### src/rtl/redun_mont_pkg.sv
`timescale 1ns/1ps
// -----------------------------------------------------------------------------
// redun_mont_pkg
// Shared definitions for the redundant-form Montgomery datapath.
//   WRD_BITS : canonical bits per word; a redundant word is WRD_BITS+1 bits.
//   NUM_WRDS : words per operand, word 0 least significant.
//   redun0_t : one redundant operand, as produced by the squarer's o_mul.
//   bin_t    : one canonical binary operand.
//   ST_*     : state encodings for redun_to_bin.
// -----------------------------------------------------------------------------
package redun_mont_pkg;

  localparam int WRD_BITS = 16;
  localparam int NUM_WRDS = 4;

  typedef logic [WRD_BITS:0]            redun0_t [NUM_WRDS];
  typedef logic [NUM_WRDS*WRD_BITS-1:0] bin_t;

  localparam logic [1:0] ST_IDLE = 2'd0;
  localparam logic [1:0] ST_PROP = 2'd1;
  localparam logic [1:0] ST_DONE = 2'd2;

endpackage : redun_mont_pkg

### src/rtl/redun_to_bin.sv
`timescale 1ns/1ps
// -----------------------------------------------------------------------------
// redun_to_bin
// Converts a redundant operand (NUM_WRDS words of WRD_BITS+1 bits, the top bit
// of each word overlapping the next word's LSB) into canonical binary by
// rippling the carry through the words, one word per clock.
//
// Ports
//   i_clk   : clock, rising edge
//   i_rst_n : asynchronous active-low reset
//   i_dat   : redundant operand, word 0 least significant
//   i_val   : i_dat valid
//   o_rdy   : operand can be accepted this cycle
//   o_dat   : canonical binary result (unreduced)
//   o_ovf   : nonzero carry out of the top word
//   o_val   : o_dat / o_ovf valid
//   i_rdy   : downstream accepts o_dat
// -----------------------------------------------------------------------------
module redun_to_bin #(
  parameter int WRD_BITS = redun_mont_pkg::WRD_BITS,
  parameter int NUM_WRDS = redun_mont_pkg::NUM_WRDS
) (
  input  logic                         i_clk,
  input  logic                         i_rst_n,
  input  logic [WRD_BITS:0]            i_dat [NUM_WRDS],
  input  logic                         i_val,
  output logic                         o_rdy,
  output logic [NUM_WRDS*WRD_BITS-1:0] o_dat,
  output logic                         o_ovf,
  output logic                         o_val,
  input  logic                         i_rdy
);

  import redun_mont_pkg::*;

  localparam int CNT_W = (NUM_WRDS > 1) ? $clog2(NUM_WRDS) : 1;
  localparam int OUT_W = NUM_WRDS * WRD_BITS;

  logic [1:0]          state;
  logic [CNT_W-1:0]    cnt;
  logic [1:0]          carry;
  logic [WRD_BITS:0]   words [NUM_WRDS];
  logic [WRD_BITS+1:0] sum;
  logic                accept;
  logic                last_wrd;

  // Ready depends on i_rdy only through o_rdy; o_val/o_dat come straight
  // from registers, so there is no combinational path into the result.
  assign o_rdy    = (state == ST_IDLE) || ((state == ST_DONE) && i_rdy);
  assign accept   = i_val && o_rdy;
  assign o_val    = (state == ST_DONE);
  assign last_wrd = (cnt == CNT_W'(NUM_WRDS - 1));

  // Captured words shift down each PROP cycle, so the single adder always
  // sees the current word at index 0. The worst case is word 2^(W+1)-1 plus
  // carry 2, whose upper two bits are at most 2: the 2-bit carry never clips.
  assign sum = {1'b0, words[0]} + {{WRD_BITS{1'b0}}, carry};

  // NOTE: sequential state is written with non-blocking assignments so every
  // register samples pre-edge values regardless of statement order.
  always_ff @(posedge i_clk or negedge i_rst_n) begin
    if (!i_rst_n) begin
      state <= ST_IDLE;
      cnt   <= '0;
      carry <= '0;
      o_dat <= '0;
      o_ovf <= 1'b0;
      // NOTE: the capture register is reset too, so nothing of an abandoned
      // operand survives reset; it is small enough that this costs little.
      for (int k = 0; k < NUM_WRDS; k++) begin
        words[k] <= '0;
      end
    end else begin
      case (state)
        ST_IDLE: begin
          if (accept) begin
            words <= i_dat;
            carry <= '0;
            cnt   <= '0;
            state <= ST_PROP;
          end
        end

        ST_PROP: begin
          // Result slices enter at the top and walk down; after NUM_WRDS
          // cycles word 0's slice sits in the least significant position.
          o_dat <= OUT_W'({sum[WRD_BITS-1:0], o_dat} >> WRD_BITS);
          carry <= sum[WRD_BITS+1:WRD_BITS];
          for (int k = 0; k < NUM_WRDS - 1; k++) begin
            words[k] <= words[k+1];
          end
          words[NUM_WRDS-1] <= '0;
          cnt <= cnt + 1'b1;
          if (last_wrd) begin
            o_ovf <= (sum[WRD_BITS+1:WRD_BITS] != 2'd0);
            state <= ST_DONE;
          end
        end

        ST_DONE: begin
          // Outputs hold until the consumer takes them; a new operand may be
          // captured in the same cycle the old result is consumed.
          if (accept) begin
            words <= i_dat;
            carry <= '0;
            cnt   <= '0;
            state <= ST_PROP;
          end else if (i_rdy) begin
            state <= ST_IDLE;
          end
        end

        default: state <= ST_IDLE;
      endcase
    end
  end

endmodule : redun_to_bin

### config.mk
export PLATFORM = ihp-sg13g2
export DESIGN_NAME = redun_to_bin
export DESIGN_NICKNAME = d
export VERILOG_FILES = /design/src/rtl/redun_mont_pkg.sv /design/src/rtl/redun_to_bin.sv
export SDC_FILE = /design/constraint.sdc
export NUM_CORES = 1
export LEC_CHECK = 0
export BUFFER_PORTS_ARGS = -buffer_cell sg13g2_buf_2
export CAP_MARGIN = 30
export CORE_MARGIN = 20
export CORE_UTILIZATION = 46
export CTS_BUF_LIST = sg13g2_buf_4
export DETAILED_ROUTE_END_ITERATION = 10
export GPL_TIMING_DRIVEN = 0
export HOLD_SLACK_MARGIN = 0.06
export PLACE_DENSITY = 0.68
export SLEW_MARGIN = 20
export SYNTH_ARGS = -nofsm -noshare
export SYNTH_HDL_FRONTEND = slang
export SYNTH_SLANG_ARGS = --single-unit
### constraint.sdc
create_clock -name i_clk -period 1.84 [get_ports i_clk]
set_clock_uncertainty 0.2 [all_clocks]
set_input_delay 0.184 -clock i_clk [delete_from_list [all_inputs] [get_ports i_clk]]
set_output_delay 0.184 -clock i_clk [all_outputs]
set_load 0.1 [all_outputs]
; Yosys cells after proc, flatten, opt, wreduce, memory -nomap -nowiden
; Index checks and enable logic that the tools add are counted.
[totals]
elab_cells = 38
ff_bits = 139
[op_classes]
eq_ne = 7
mux = 10
reduce_logical = 10
addsub = 2
[ops]
columns = cell, n
row1 = one-hot mux 68 bit (2 select lines), 1
row2 = 2-to-1 mux 68 bit, 1
row3 = adder 17 x 2 -> 18 bit, 1
row4 = 2-to-1 mux 2 bit, 5
row5 = one-hot mux 2 bit (2 select lines), 2
row6 = one-hot mux 2 bit (3 select lines), 1
row7 = == test 2 bit (second input constant), 2
row8 = != test 2 bit (second input constant), 2
row9 = AND reduction 2 bit, 2
row10 = nonzero test 2 bit, 2
row11 = != test 3 x 1 -> 1 bit (second input constant), 1
row12 = AND reduction 3 bit, 1
row13 = adder 2 x 1 -> 2 bit (second input constant), 1
row14 = == test 2 x 1 -> 1 bit (second input constant), 1
row15 = logical AND 1 bit, 2
row16 = zero test 2 bit, 1
row17 = != test 2 x 1 -> 1 bit (second input constant), 1
row18 = OR reduction 2 bit, 1
row19 = logical OR 1 bit, 1

; Longest topological paths before layout
; Gate-level depths: netlist of run 1.
[logic_depth]
depth_word = 6
ltp_mapped = 8
depth_no_buf = 4

; Least setup slack after synthesis of run 1
; OpenSTA, ideal clock, no wires.
[synth_path]
path_kind = flip-flop to flip-flop
startpoint = reg state[0]
endpoint = reg state[1]
slack_ps = 437
stages_incl_launch_ff = 5
required_time_ps = 1518
arrival_time_ps = 1081
path_cell_list = dfrbpq_1 buf_2 nor2b_1 nand2b_1 nand2_1
[synth_via]
elab_chain_cells = 6
[synth_rtl]
columns = element, line
row1 = start: declaration, redun_to_bin.sv:39  ; logic [1:0] state;
row2 = start signal: assignment, redun_to_bin.sv:63  ; state <= ST_IDLE;
row3 = start signal: assignment, redun_to_bin.sv:80  ; state <= ST_PROP;
row4 = start signal: assignment, redun_to_bin.sv:96  ; state <= ST_DONE;
row5 = == test 2 bit *, --
row6 = net o_val, redun_to_bin.sv:30  ; output logic o_val,
row7 = logical AND 1 bit, redun_to_bin.sv:49  ; assign o_rdy = (state == ST_IDLE) || ((state == ST_DONE) && i_rdy);
row8 = logical OR 1 bit, redun_to_bin.sv:49
row9 = logical AND 1 bit, redun_to_bin.sv:50  ; assign accept = i_val && o_rdy;
row10 = "!= test 3 x 1 -> 1 bit (no source line), or another cell as far along", --
row11 = AND reduction 3 bit (no source line) / one-hot mux 2 bit (3 select lines) (equally long branches), --
; Mark *: on every way through the listed nets, which the timed path passes. The rest lies on a longest branch.
; A chain may end at the register's enable or synchronous reset.

; Worst setup path in the final report of run 1
[layout_path]
startpoint = reg state[1]
endpoint = reg words[8] (netlist name)
[layout_via]
elab_chain_cells = 6
[layout_rtl]
columns = element, line
row1 = == test 2 bit, "redun_to_bin.sv:49, redun_to_bin.sv:74"
row2 = logical AND 1 bit, redun_to_bin.sv:49
row3 = logical OR 1 bit, redun_to_bin.sv:49
row4 = logical AND 1 bit, redun_to_bin.sv:50
row5 = != test 2 x 1 -> 1 bit (no source line), --
row6 = AND reduction 2 bit (no source line), --
row7 = end signal: assignment, redun_to_bin.sv:77  ; words <= i_dat;
row8 = end signal: indexed assignment, redun_to_bin.sv:90  ; words[k] <= words[k+1];
row9 = end signal: assignment, redun_to_bin.sv:104  ; words <= i_dat;
row10 = end: declaration, redun_to_bin.sv:42  ; logic [WRD_BITS:0] words [NUM_WRDS];
; Several ways; a longest one is shown, not always the timed one.

==> results of run 1 <==
worst min-delay path, cell delays in order (launching register included):
cell and delay, ps:
dfrbpq_1 180, nand2_1 40, o21ai_1 40
metal layers:
metal   vias to the layer above  part of all wire
Metal1                     2824                 -
Metal4                        0             0.031
Metal5                        -                 0
Metal3                      135              0.43
Metal2                     2467              0.54
layout make-up:
class	count	area [µm²]
repair buffers	268	2850
clock inverters	11	59.9
flip-flops and latches	139	6810
plain buffers	44	497
inverters	21	114
clock buffers	49	711
multi-input cells	414	4010
fillers	1176	8750
how the worst max path moves through the flow:
stage / start / end
floorplan: state[0] / state[1]
global placement: i_rst_n / o_dat[2]
detailed placement: state[1] / o_dat[7]
CTS: state[1] / o_dat[7]
global route: state[0] / o_dat[59]
finish: state[1] / words[8]
sequential cells by signal, indices dropped and copies added, names as in the netlist:
signal and count:
words 68, o_dat 64, state 2, cnt 2
o_ovf 1, carry 2
power breakdown:
| group | total (mW) | internal, mW | switching [mW] |
|---|---|---|---|
| combinational | 6.61 | 2.20 | 4.41 |
| sequential | 6.86 | 6.21 | 0.645 |
| clock | 1.80 | 0.988 | 0.808 |
| total | 15.3 | 9.40 | 5.86 |
per-stage QoR:
step | instances | TNS, ps | worst slack (ps)
floorplan | 618 | 0 | 437
global placement | 756 | -55460 | -455
detailed placement | 813 | 0 | 177
CTS | 945 | 0 | 162
global route | 946 | 0 | 10.6
finish | 946 | 0 | 156
cell families (layout without fill, tap and decap cells):
group	count (synthesis)	after routing	synth area share
multiplexers	48	48	0.0762
AND/OR/NAND/NOR	310	310	0.223
flip-flops	139	139	0.596
AO/OA/AOI/OAI	45	45	0.0374
buffers and inverters	65	393	0.0535
XOR/XNOR	11	11	0.0140
cells in the mapped netlist (all sizes together):
library cell  instances
nor2                161
dfrbpq              139
nor3                 55
mux2                 48
buf                  44
nand3                37
o21ai                34
nand2                26
inv                  21
xnor2                11
nor2b                 6
and2                  5
nor4                  5
a21o                  4
a21oi                 4
nand2b                4
nand4                 4
or4                   4
a22oi                 3
and3                  1
nand3b                1
or2                   1
==> key figures, run 1 <==
Run status
  – Status: complete, but fails checks
  – Failing checks: max-fanout violations

Timing
  – RSZ-0062 raised after global routing: no
  – Crit path time final: 1680 ps
  – Pins over their slew limit: 0
  – Final hold slack: between 80 and 90 ps
  – Pins over their fanout limit: 1
  – Peak Freq: slightly below 0.6 GHz
  – Worst Tran Pin Value: 288 ps
  – Final Cycle Share: 0.915
  – Slew Limit Headroom: 0.885
  – Final setup violating endpoints: 0
  – Fin. Hold Viols: 0

Clock network
  – CTS tree: built
  – Root buf cell: buf_4
  – CTS clk-pin slew, worst paths: 40 ps
  – Hold Buf Count CTS: 72
  – Clk sinks: 139
  – CTS max path bufs: 3
  – Setup Buffers After CTS: 0
  – H-Tree Level Count: 5
  – Post-CTS sizing: 0
  – Clock Latency Late Sink: 390 ps
  – CTS Buf Count: 49

Setup path
  – Worst R2R Start: state[1]
  – Flop2flop setup slack: 160 ps
  – FF-to-FF End: words[8]
  – Worst-path fanout max: 8
  – Cell family with most CP delay: buffers and inverters
  – WS Path Type: register to register
  – Slowest-stage cell, CP: dfrbpq_1
  – CP peak stage delay: 230 ps
  – Worst EP arrival: ~1700 ps
  – Worst setup SP type: register
  – CP Capture Type: register
  – Worst path bufs/invs: 5
  – Crit path cell chain: nor2b_1, nand2b_1, buf_4, buf_4, buf_1, buf_2, buf_1, o21ai_1
  – Worst EP required: approximately 1900 ps
  – Path depth of the worst reg2reg path: 8
  – WP depth: 8

Power
  – Peak supply drop: 7370 µV
  – Pwr per Cell Area: 1010 nW/µm²
  – P_leak: 657 nW
  – Tot Pwr: around 15 mW

Die
  – Die Y: ~200 µm
  – IO Pins: 139
  – Core Region: 23800 µm²
  – N_taps: 0
  – Area of the die: ~39000 µm²
  – Initial Utilization: 0.480
  – Die Wd: 198 µm
  – Rows: 40

Detailed routing
  – Metal2 Routed Length: 13900 µm
  – Via Count: 5426
  – Detailed-route vias per instance: 5.74
  – ANT nets after route: 0
  – Iteration-0 DRC count of the detailed router: 185
  – Post-Route WL: 25900 µm
  – DRC violations left: 0
  – WL per Instance: about 27 µm
  – Metal3 WL post-DR: 11200 µm
  – WL Metal4: between 800 and 900 µm
  – Pre-Repair DR Iteration Count: 4

Placed design
  – Post-DP HPWL: 19100 µm
  – Placed cell area: 13100 µm²
  – Port Buffers: 138
  – GP Congestion: 0.582

Synth
  – Mapped Cells: approximately 620
  – Synth warn: 1
  – Syn avg cell area: 18.5 µm²
  – Leading post-synthesis cells by cell area: dfrbpq_1, nor2_1, mux2_1
  – Syn Nets: 690
  – Register area share after synthesis: 0.596
  – Yosys top cell area share: 0.596
  – Mapped Area: 11400 µm²
  – Synth unique cells: 29
  – Largest area contributor in the netlist: dfrbpq_1
  – FF+latch count, synth: 139

Min path
  – Hold endpoint: o_ovf
  – Hold Path Origin: o_ovf
  – Worst hold-check path type: register to register
  – Worst Hold Path Cells: 2

Layout
  – N_diodes: 0
  – Share of layout cells above drive strength 1: 0.237
  – Post-route cell area: 15100 µm²
  – Nets: 1009
  – Most common cell after layout, fill and taps aside: nor2_1
  – Syn-to-layout area delta: 31.7%
  – Final core occ: 0.632
  – Most frequent cells in the layout: nor2_1, buf_2, dfrbpq_1, dlygate4sd3_1, buf_1

Global route
  – Grt total ovfl: 0
  – Largest net degree at the start of global routing: 17
  – Vias in the first global route: 5716
  – Metal3 GRT Util: 0.137
  – Global route hottest layer: Metal2
  – Initial antenna violation count: 0
  – Metal4 Resource Use GR: 0.00262
  – Global-route wire length before repair: 39800 µm
  – Metal2 Use GR: 0.228
  – GRT Util Overall: 0.0893

Job
  – Max-Cap Viols: 0
Power figures use the tool's default switching activity.
==> run 2, diff against run 1 <==
--- a/config.mk
+++ b/config.mk
@@ -8,12 +8,12 @@
 export BUFFER_PORTS_ARGS = -buffer_cell sg13g2_buf_2
 export CAP_MARGIN = 30
 export CORE_MARGIN = 20
-export CORE_UTILIZATION = 46
+export CORE_UTILIZATION = 30
 export CTS_BUF_LIST = sg13g2_buf_4
 export DETAILED_ROUTE_END_ITERATION = 10
 export GPL_TIMING_DRIVEN = 0
 export HOLD_SLACK_MARGIN = 0.06
-export PLACE_DENSITY = 0.68
+export PLACE_DENSITY = 0.47
 export SLEW_MARGIN = 20
 export SYNTH_ARGS = -nofsm -noshare
 export SYNTH_HDL_FRONTEND = slang
==> run 2 against run 1 <==
The flow still finishes with violations (max-fanout violations). Combinational power is essentially flat. Critical path depth stayed put. Routed wire length increased by 4.4%. Critical path type unchanged. Critical endpoint is now o_dat[59]. Largest power group unchanged.
==> key figures, run 2 (synthesis results as in run 1) <==
Run status
  – Status: complete, but fails checks
  – Failing checks: max-fanout violations

Timing
  – RSZ-0062 raised after global routing: no
  – Final Cycle Share: 0.923
  – Final setup violating endpoints: 0
  – Pins over their fanout limit: 1
  – Peak Freq: 0.589 GHz
  – Pins over their slew limit: 0
  – Crit path time final: roughly 1700 ps
  – Slew Limit Headroom: 0.879
  – Fin. Hold Viols: 0
  – Worst Tran Pin Value: 304 ps

Setup path
  – CP Capture Type: register
  – Worst setup SP type: register
  – Worst-path fanout max: 8
  – FF-to-FF End: o_dat[59]
  – CP peak stage delay: 230 ps
  – Worst EP arrival: 1760 ps
  – Path depth of the worst reg2reg path: 8
  – Crit path capture: o_dat[59]
  – WS Path Type: register to register
  – Slowest-stage cell, CP: buf_1
  – Flop2flop setup slack: approximately 140 ps
  – Worst R2R Start: state[0]
  – Crit path cell chain: buf_2, nor2b_1, buf_2, buf_1, buf_4, buf_1, nand4_1, nand3_1
  – Crit. Startpoint: state[0]
  – Worst EP required: between 1500 and 2000 ps

Placed design
  – Post-DP HPWL: 21400 µm
  – Port Buffers: 138
  – GP Congestion: 0.549

Global route
  – Global route hottest layer: Metal2
  – Largest net degree at the start of global routing: 17
  – Metal4 Resource Use GR: 0.000635
  – Grt total ovfl: 0
  – Global-route wire length before repair: between 40000 and 50000 µm
  – Initial antenna violation count: 0
  – Metal2 Use GR: 0.154
  – Vias in the first global route: 5782
  – Metal3 GRT Util: 0.109
  – GRT Util Overall: 0.0647

Detailed routing
  – Iteration-0 DRC count of the detailed router: between 150 and 200
  – Pre-Repair DR Iteration Count: 4
  – Via Count: 5274
  – ANT nets after route: 0
  – DRC violations left: 0
  – WL per Instance: approximately 29 µm
  – Post-Route WL: 27100 µm
  – Detailed-route vias per instance: 5.57

Power
  – Pwr per Cell Area: 1010 nW/µm²
  – Peak supply drop: 21500 µV
  – Tot Pwr: 15.3 mW
  – P_leak: 1450 nW

Job
  – Max-Cap Viols: 0

Layout
  – Biggest regs: words x68, o_dat x64
  – N_diodes: 0
  – Syn-to-layout area delta: 31.8%
  – Top reg by flops: words
  – Nets: just over 1000
  – Most frequent cells in the layout: nor2_1, buf_2, dfrbpq_1, dlygate4sd3_1, buf_1
  – Final core occ: 0.409
  – Max reg flops: 68
  – Share of layout cells above drive strength 1: 0.237
  – Most common cell after layout, fill and taps aside: nor2_1

Clock network
  – CTS tree: built
  – CTS clk-pin slew, worst paths: 40 ps
  – Clk sinks: 139
  – Post-CTS sizing: 0
  – H-Tree Level Count: 5
  – CTS Buf Count: around 50
  – Root buf cell: buf_4
  – Clock Latency Late Sink: 390 ps
  – CTS max path bufs: 3

Die
  – Die Wd: about 240 µm
  – N_taps: 0
  – Rows: 50
  – Die Y: 235 µm
  – Area of the die: about 55000 µm²
  – Initial Utilization: 0.310
  – Core Region: 36800 µm²
  – IO Pins: 139

Min path
  – Worst hold-check path type: register to register
==> run 2: critical path: cells and delay by family, from the launching register on <==
family	cells	cell delay (ps)
buffers and inverters	5	810
flip-flops	1	170
AND/OR/NAND/NOR	3	380
==> run 2: cell type report <==
type | instances | area (µm²)
clock buffers | 49 | 711
fillers | 2289 | 21800
multi-input cells | 414 | 4010
clock inverters | 11 | 59.9
inverters | 21 | 114
plain buffers | 44 | 497
flip-flops and latches | 139 | 6810
repair buffers | 269 | 2860
==> run 2: how the worst min path moves through the flow <==
stage	start	endpoint	slack, ps	depth (start not counted)
floorplan	words[0]	words[0]	70	2
global placement	words[1]	words[1]	80	2
detailed placement	o_ovf	o_ovf	80	2
CTS	i_val	words[67]	90	7
global route	i_val	words[67]	80	7
finish	o_ovf	o_ovf	90	2
==> run 2: per-layer routing <==
metal   wire length (µm)  vias to the layer above
Metal5                 0                        -
Metal4               274                        0
Metal3             12700                       50
Metal2             14100                     2395
Metal1                 -                     2829
==> run 2: timing repair <==
action	4_1_cts	5_1_grt
hold buffers	73	0
setup buffers	0	0
endpoints found under the hold margin	72	0
==> run 2: per-stage QoR <==
step	cells	TNS [ps]	area (µm²)	hold slack (ps)	setup slack [ps]
finish	947	0	15100	91.3	143
global route	947	0	15100	83.9	12.3
CTS	947	0	15100	91.6	119
detailed placement	814	0	13100	82.5	134
global placement	756	-64380	12700	79.1	-516
floorplan	618	0	11400	67.6	437
==> run 2: power by group <==
group / switching [mW] / internal, mW
Sequential: 0.658 / 6.21
Combinational: 4.44 / 2.20
Clock: 0.780 / 0.988
Total: 5.88 / 9.40
==> run 3, diff against run 2 <==
--- a/config.mk
+++ b/config.mk
@@ -8,12 +8,12 @@
 export BUFFER_PORTS_ARGS = -buffer_cell sg13g2_buf_2
 export CAP_MARGIN = 30
 export CORE_MARGIN = 20
-export CORE_UTILIZATION = 30
+export CORE_UTILIZATION = 35
 export CTS_BUF_LIST = sg13g2_buf_4
 export DETAILED_ROUTE_END_ITERATION = 10
 export GPL_TIMING_DRIVEN = 0
 export HOLD_SLACK_MARGIN = 0.06
-export PLACE_DENSITY = 0.47
+export PLACE_DENSITY = 0.54
 export SLEW_MARGIN = 20
 export SYNTH_ARGS = -nofsm -noshare
 export SYNTH_HDL_FRONTEND = slang
==> run 3 against run 2 <==
The run still ends with max-fanout violations unresolved. Highest routed layer is now Metal5. Critical path depth is 1 lower. Critical endpoint is now o_dat[16]. Power is 0.24% lower. Sequential cell count stayed put.
==> key figures, run 3 (synthesis results as in run 1) <==
Detailed routing
  – Metal2 Routed Length: around 14000 µm
  – Post-Route WL: 26100 µm
  – ANT nets after route: 0
  – Pre-Repair DR Iteration Count: 4
  – Iteration-0 DRC count of the detailed router: ~260
  – Max layer used: Metal5
  – WL Metal4: 544 µm
  – DRC violations left: 0
  – Via Count: 5277
  – WL per Instance: roughly 28 µm
  – Detailed-route vias per instance: 5.57
  – Metal3 WL post-DR: between 10000 and 15000 µm

Global route
  – Vias in the first global route: approximately 5700
  – GRT Util Overall: 0.0706
  – Grt total ovfl: 0
  – Global-route wire length before repair: 38900 µm
  – Initial antenna violation count: 0
  – Largest net degree at the start of global routing: 17

Clock network
  – CTS Buf Count: between 40 and 50
  – CTS max path bufs: 3
  – H-Tree Level Count: 5
  – Setup Buffers After CTS: 0
  – Root buf cell: buf_4
  – Post-CTS sizing: 0
  – CTS tree: built
  – Clk sinks: approximately 140
  – Clock Latency Late Sink: 390 ps
  – CTS clk-pin slew, worst paths: 40 ps

Die
  – Initial Utilization: 0.357
  – Die Y: roughly 220 µm
  – Area of the die: 48700 µm²
  – Die Wd: 221 µm
  – N_taps: 0
  – IO Pins: 139
  – Rows: 47
  – Core Region: 32100 µm²

Run status
  – Failing checks: max-fanout violations
  – Status: complete, but fails checks

Timing
  – Final Cycle Share: 0.921
  – Slew Limit Headroom: 0.887
  – Pins over their slew limit: 0
  – Final setup violating endpoints: 0
  – Final hold slack: 76.6 ps
  – Peak Freq: 0.590 GHz
  – Crit path time final: ~1700 ps
  – Fin. Hold Viols: 0
  – Setup TNS: 0 ps
  – Worst Tran Pin Value: 284 ps
  – Pins over their fanout limit: 1
  – RSZ-0062 raised after global routing: no

Layout
  – Share of layout cells above drive strength 1: 0.237
  – # fillers: 1906
  – Nets: 1010
  – Final core occ: 0.470
  – Syn-to-layout area delta: 31.7%
  – Max reg flops: 68
  – Non-Filler Instances: roughly 950
  – N_diodes: 0
  – Top reg by flops: words
  – Most frequent cells in the layout: nor2_1, buf_2, dfrbpq_1, dlygate4sd3_1, buf_1
  – FF/Latch Area: 6810 µm²
  – Biggest regs: words x68, o_dat x64
  – Most common cell after layout, fill and taps aside: nor2_1
  – Area of the multi-input gates: ~4000 µm²

Setup path
  – Worst setup SP type: register
  – Path depth of the worst reg2reg path: 7
  – CP Capture Type: register
  – Worst EP arrival: between 1500 and 2000 ps
  – Worst R2R Start: state[1]
  – Worst EP required: approximately 1900 ps
  – Worst-path fanout max: 8
  – FF-to-FF End: o_dat[16]
  – WS Path Type: register to register
  – Flop2flop setup slack: 150 ps

Placed design
  – Port Buffers: around 140
  – Post-DP HPWL: ~20000 µm
  – Placed Cells: 813
  – GP Congestion: 0.563

Power
  – Peak supply drop: 8820 µV
  – Pwr per Cell Area: 1010 nW/µm²
  – P_leak: 1160 nW

Job
  – Max-Cap Viols: 0

Min path
  – Worst hold-check path type: input pin to async pin
[run 3: changes by cell type in the layout (fill, tap and decap cells not counted), sizes merged]
cell         delta
buf             +1
dlygate4sd3     -1
[run 3: through the flow]
step	setup WS, ps	instance area [µm²]	power, mW
global route	19.0	15100	16.0
CTS	117	15000	15.3
finish	145	15100	15.2
global placement	-483	12700	13.1
detailed placement	52.5	13100	13.4
floorplan	437	11400	11.7
[run 3: repair_timing]
item                                    4_1_cts  5_1_grt
hold buffers                                 72        0
endpoints found under the setup margin        0        0
hold endpoints to repair                     70        0
[run 3: power breakdown]
group          total (mW)  internal, mW  switching, mW
Sequential           6.86          6.21          0.645
Clock                1.79         0.988          0.804
Combinational        6.60          2.20           4.40
Total                15.2          9.40           5.85
[run 3: cell type report]
cell class	instances	area share
repair buffers	269	0.190
clock inverters	11	0.00398
inverters	21	0.00759
plain buffers	44	0.0330
clock buffers	49	0.0472
multi-input cells	414	0.266
flip-flops and latches	139	0.452
[run 3: worst max-delay path: stages, from the launching register on]
cell,delay [ps]
dfrbpq_1,230
nand2b_1,90
buf_2,90
buf_2,100
buf_1,240
buf_2,170
buf_1,230
mux2_1,220
[run 3: worst max path at each step]
stage                  start         to  slack [ps]  cells past startpoint
detailed placement   i_rst_n  o_dat[10]          50                      6
finish              state[1]  o_dat[16]         150                      7
floorplan           state[0]   state[1]         440                      4
global route        state[1]  o_dat[16]          20                      7
CTS                 state[1]  o_dat[11]         120                      7
global placement     i_rst_n   o_dat[2]        -480                      1
[run 3: routing by layer]
metal | track usage | vias to the layer above
Metal1 | - | 2828
Metal2 | 0.171 | 2375
Metal3 | 0.116 | 72
Metal4 | 0.00146 | 2
Metal5 | 0 | -
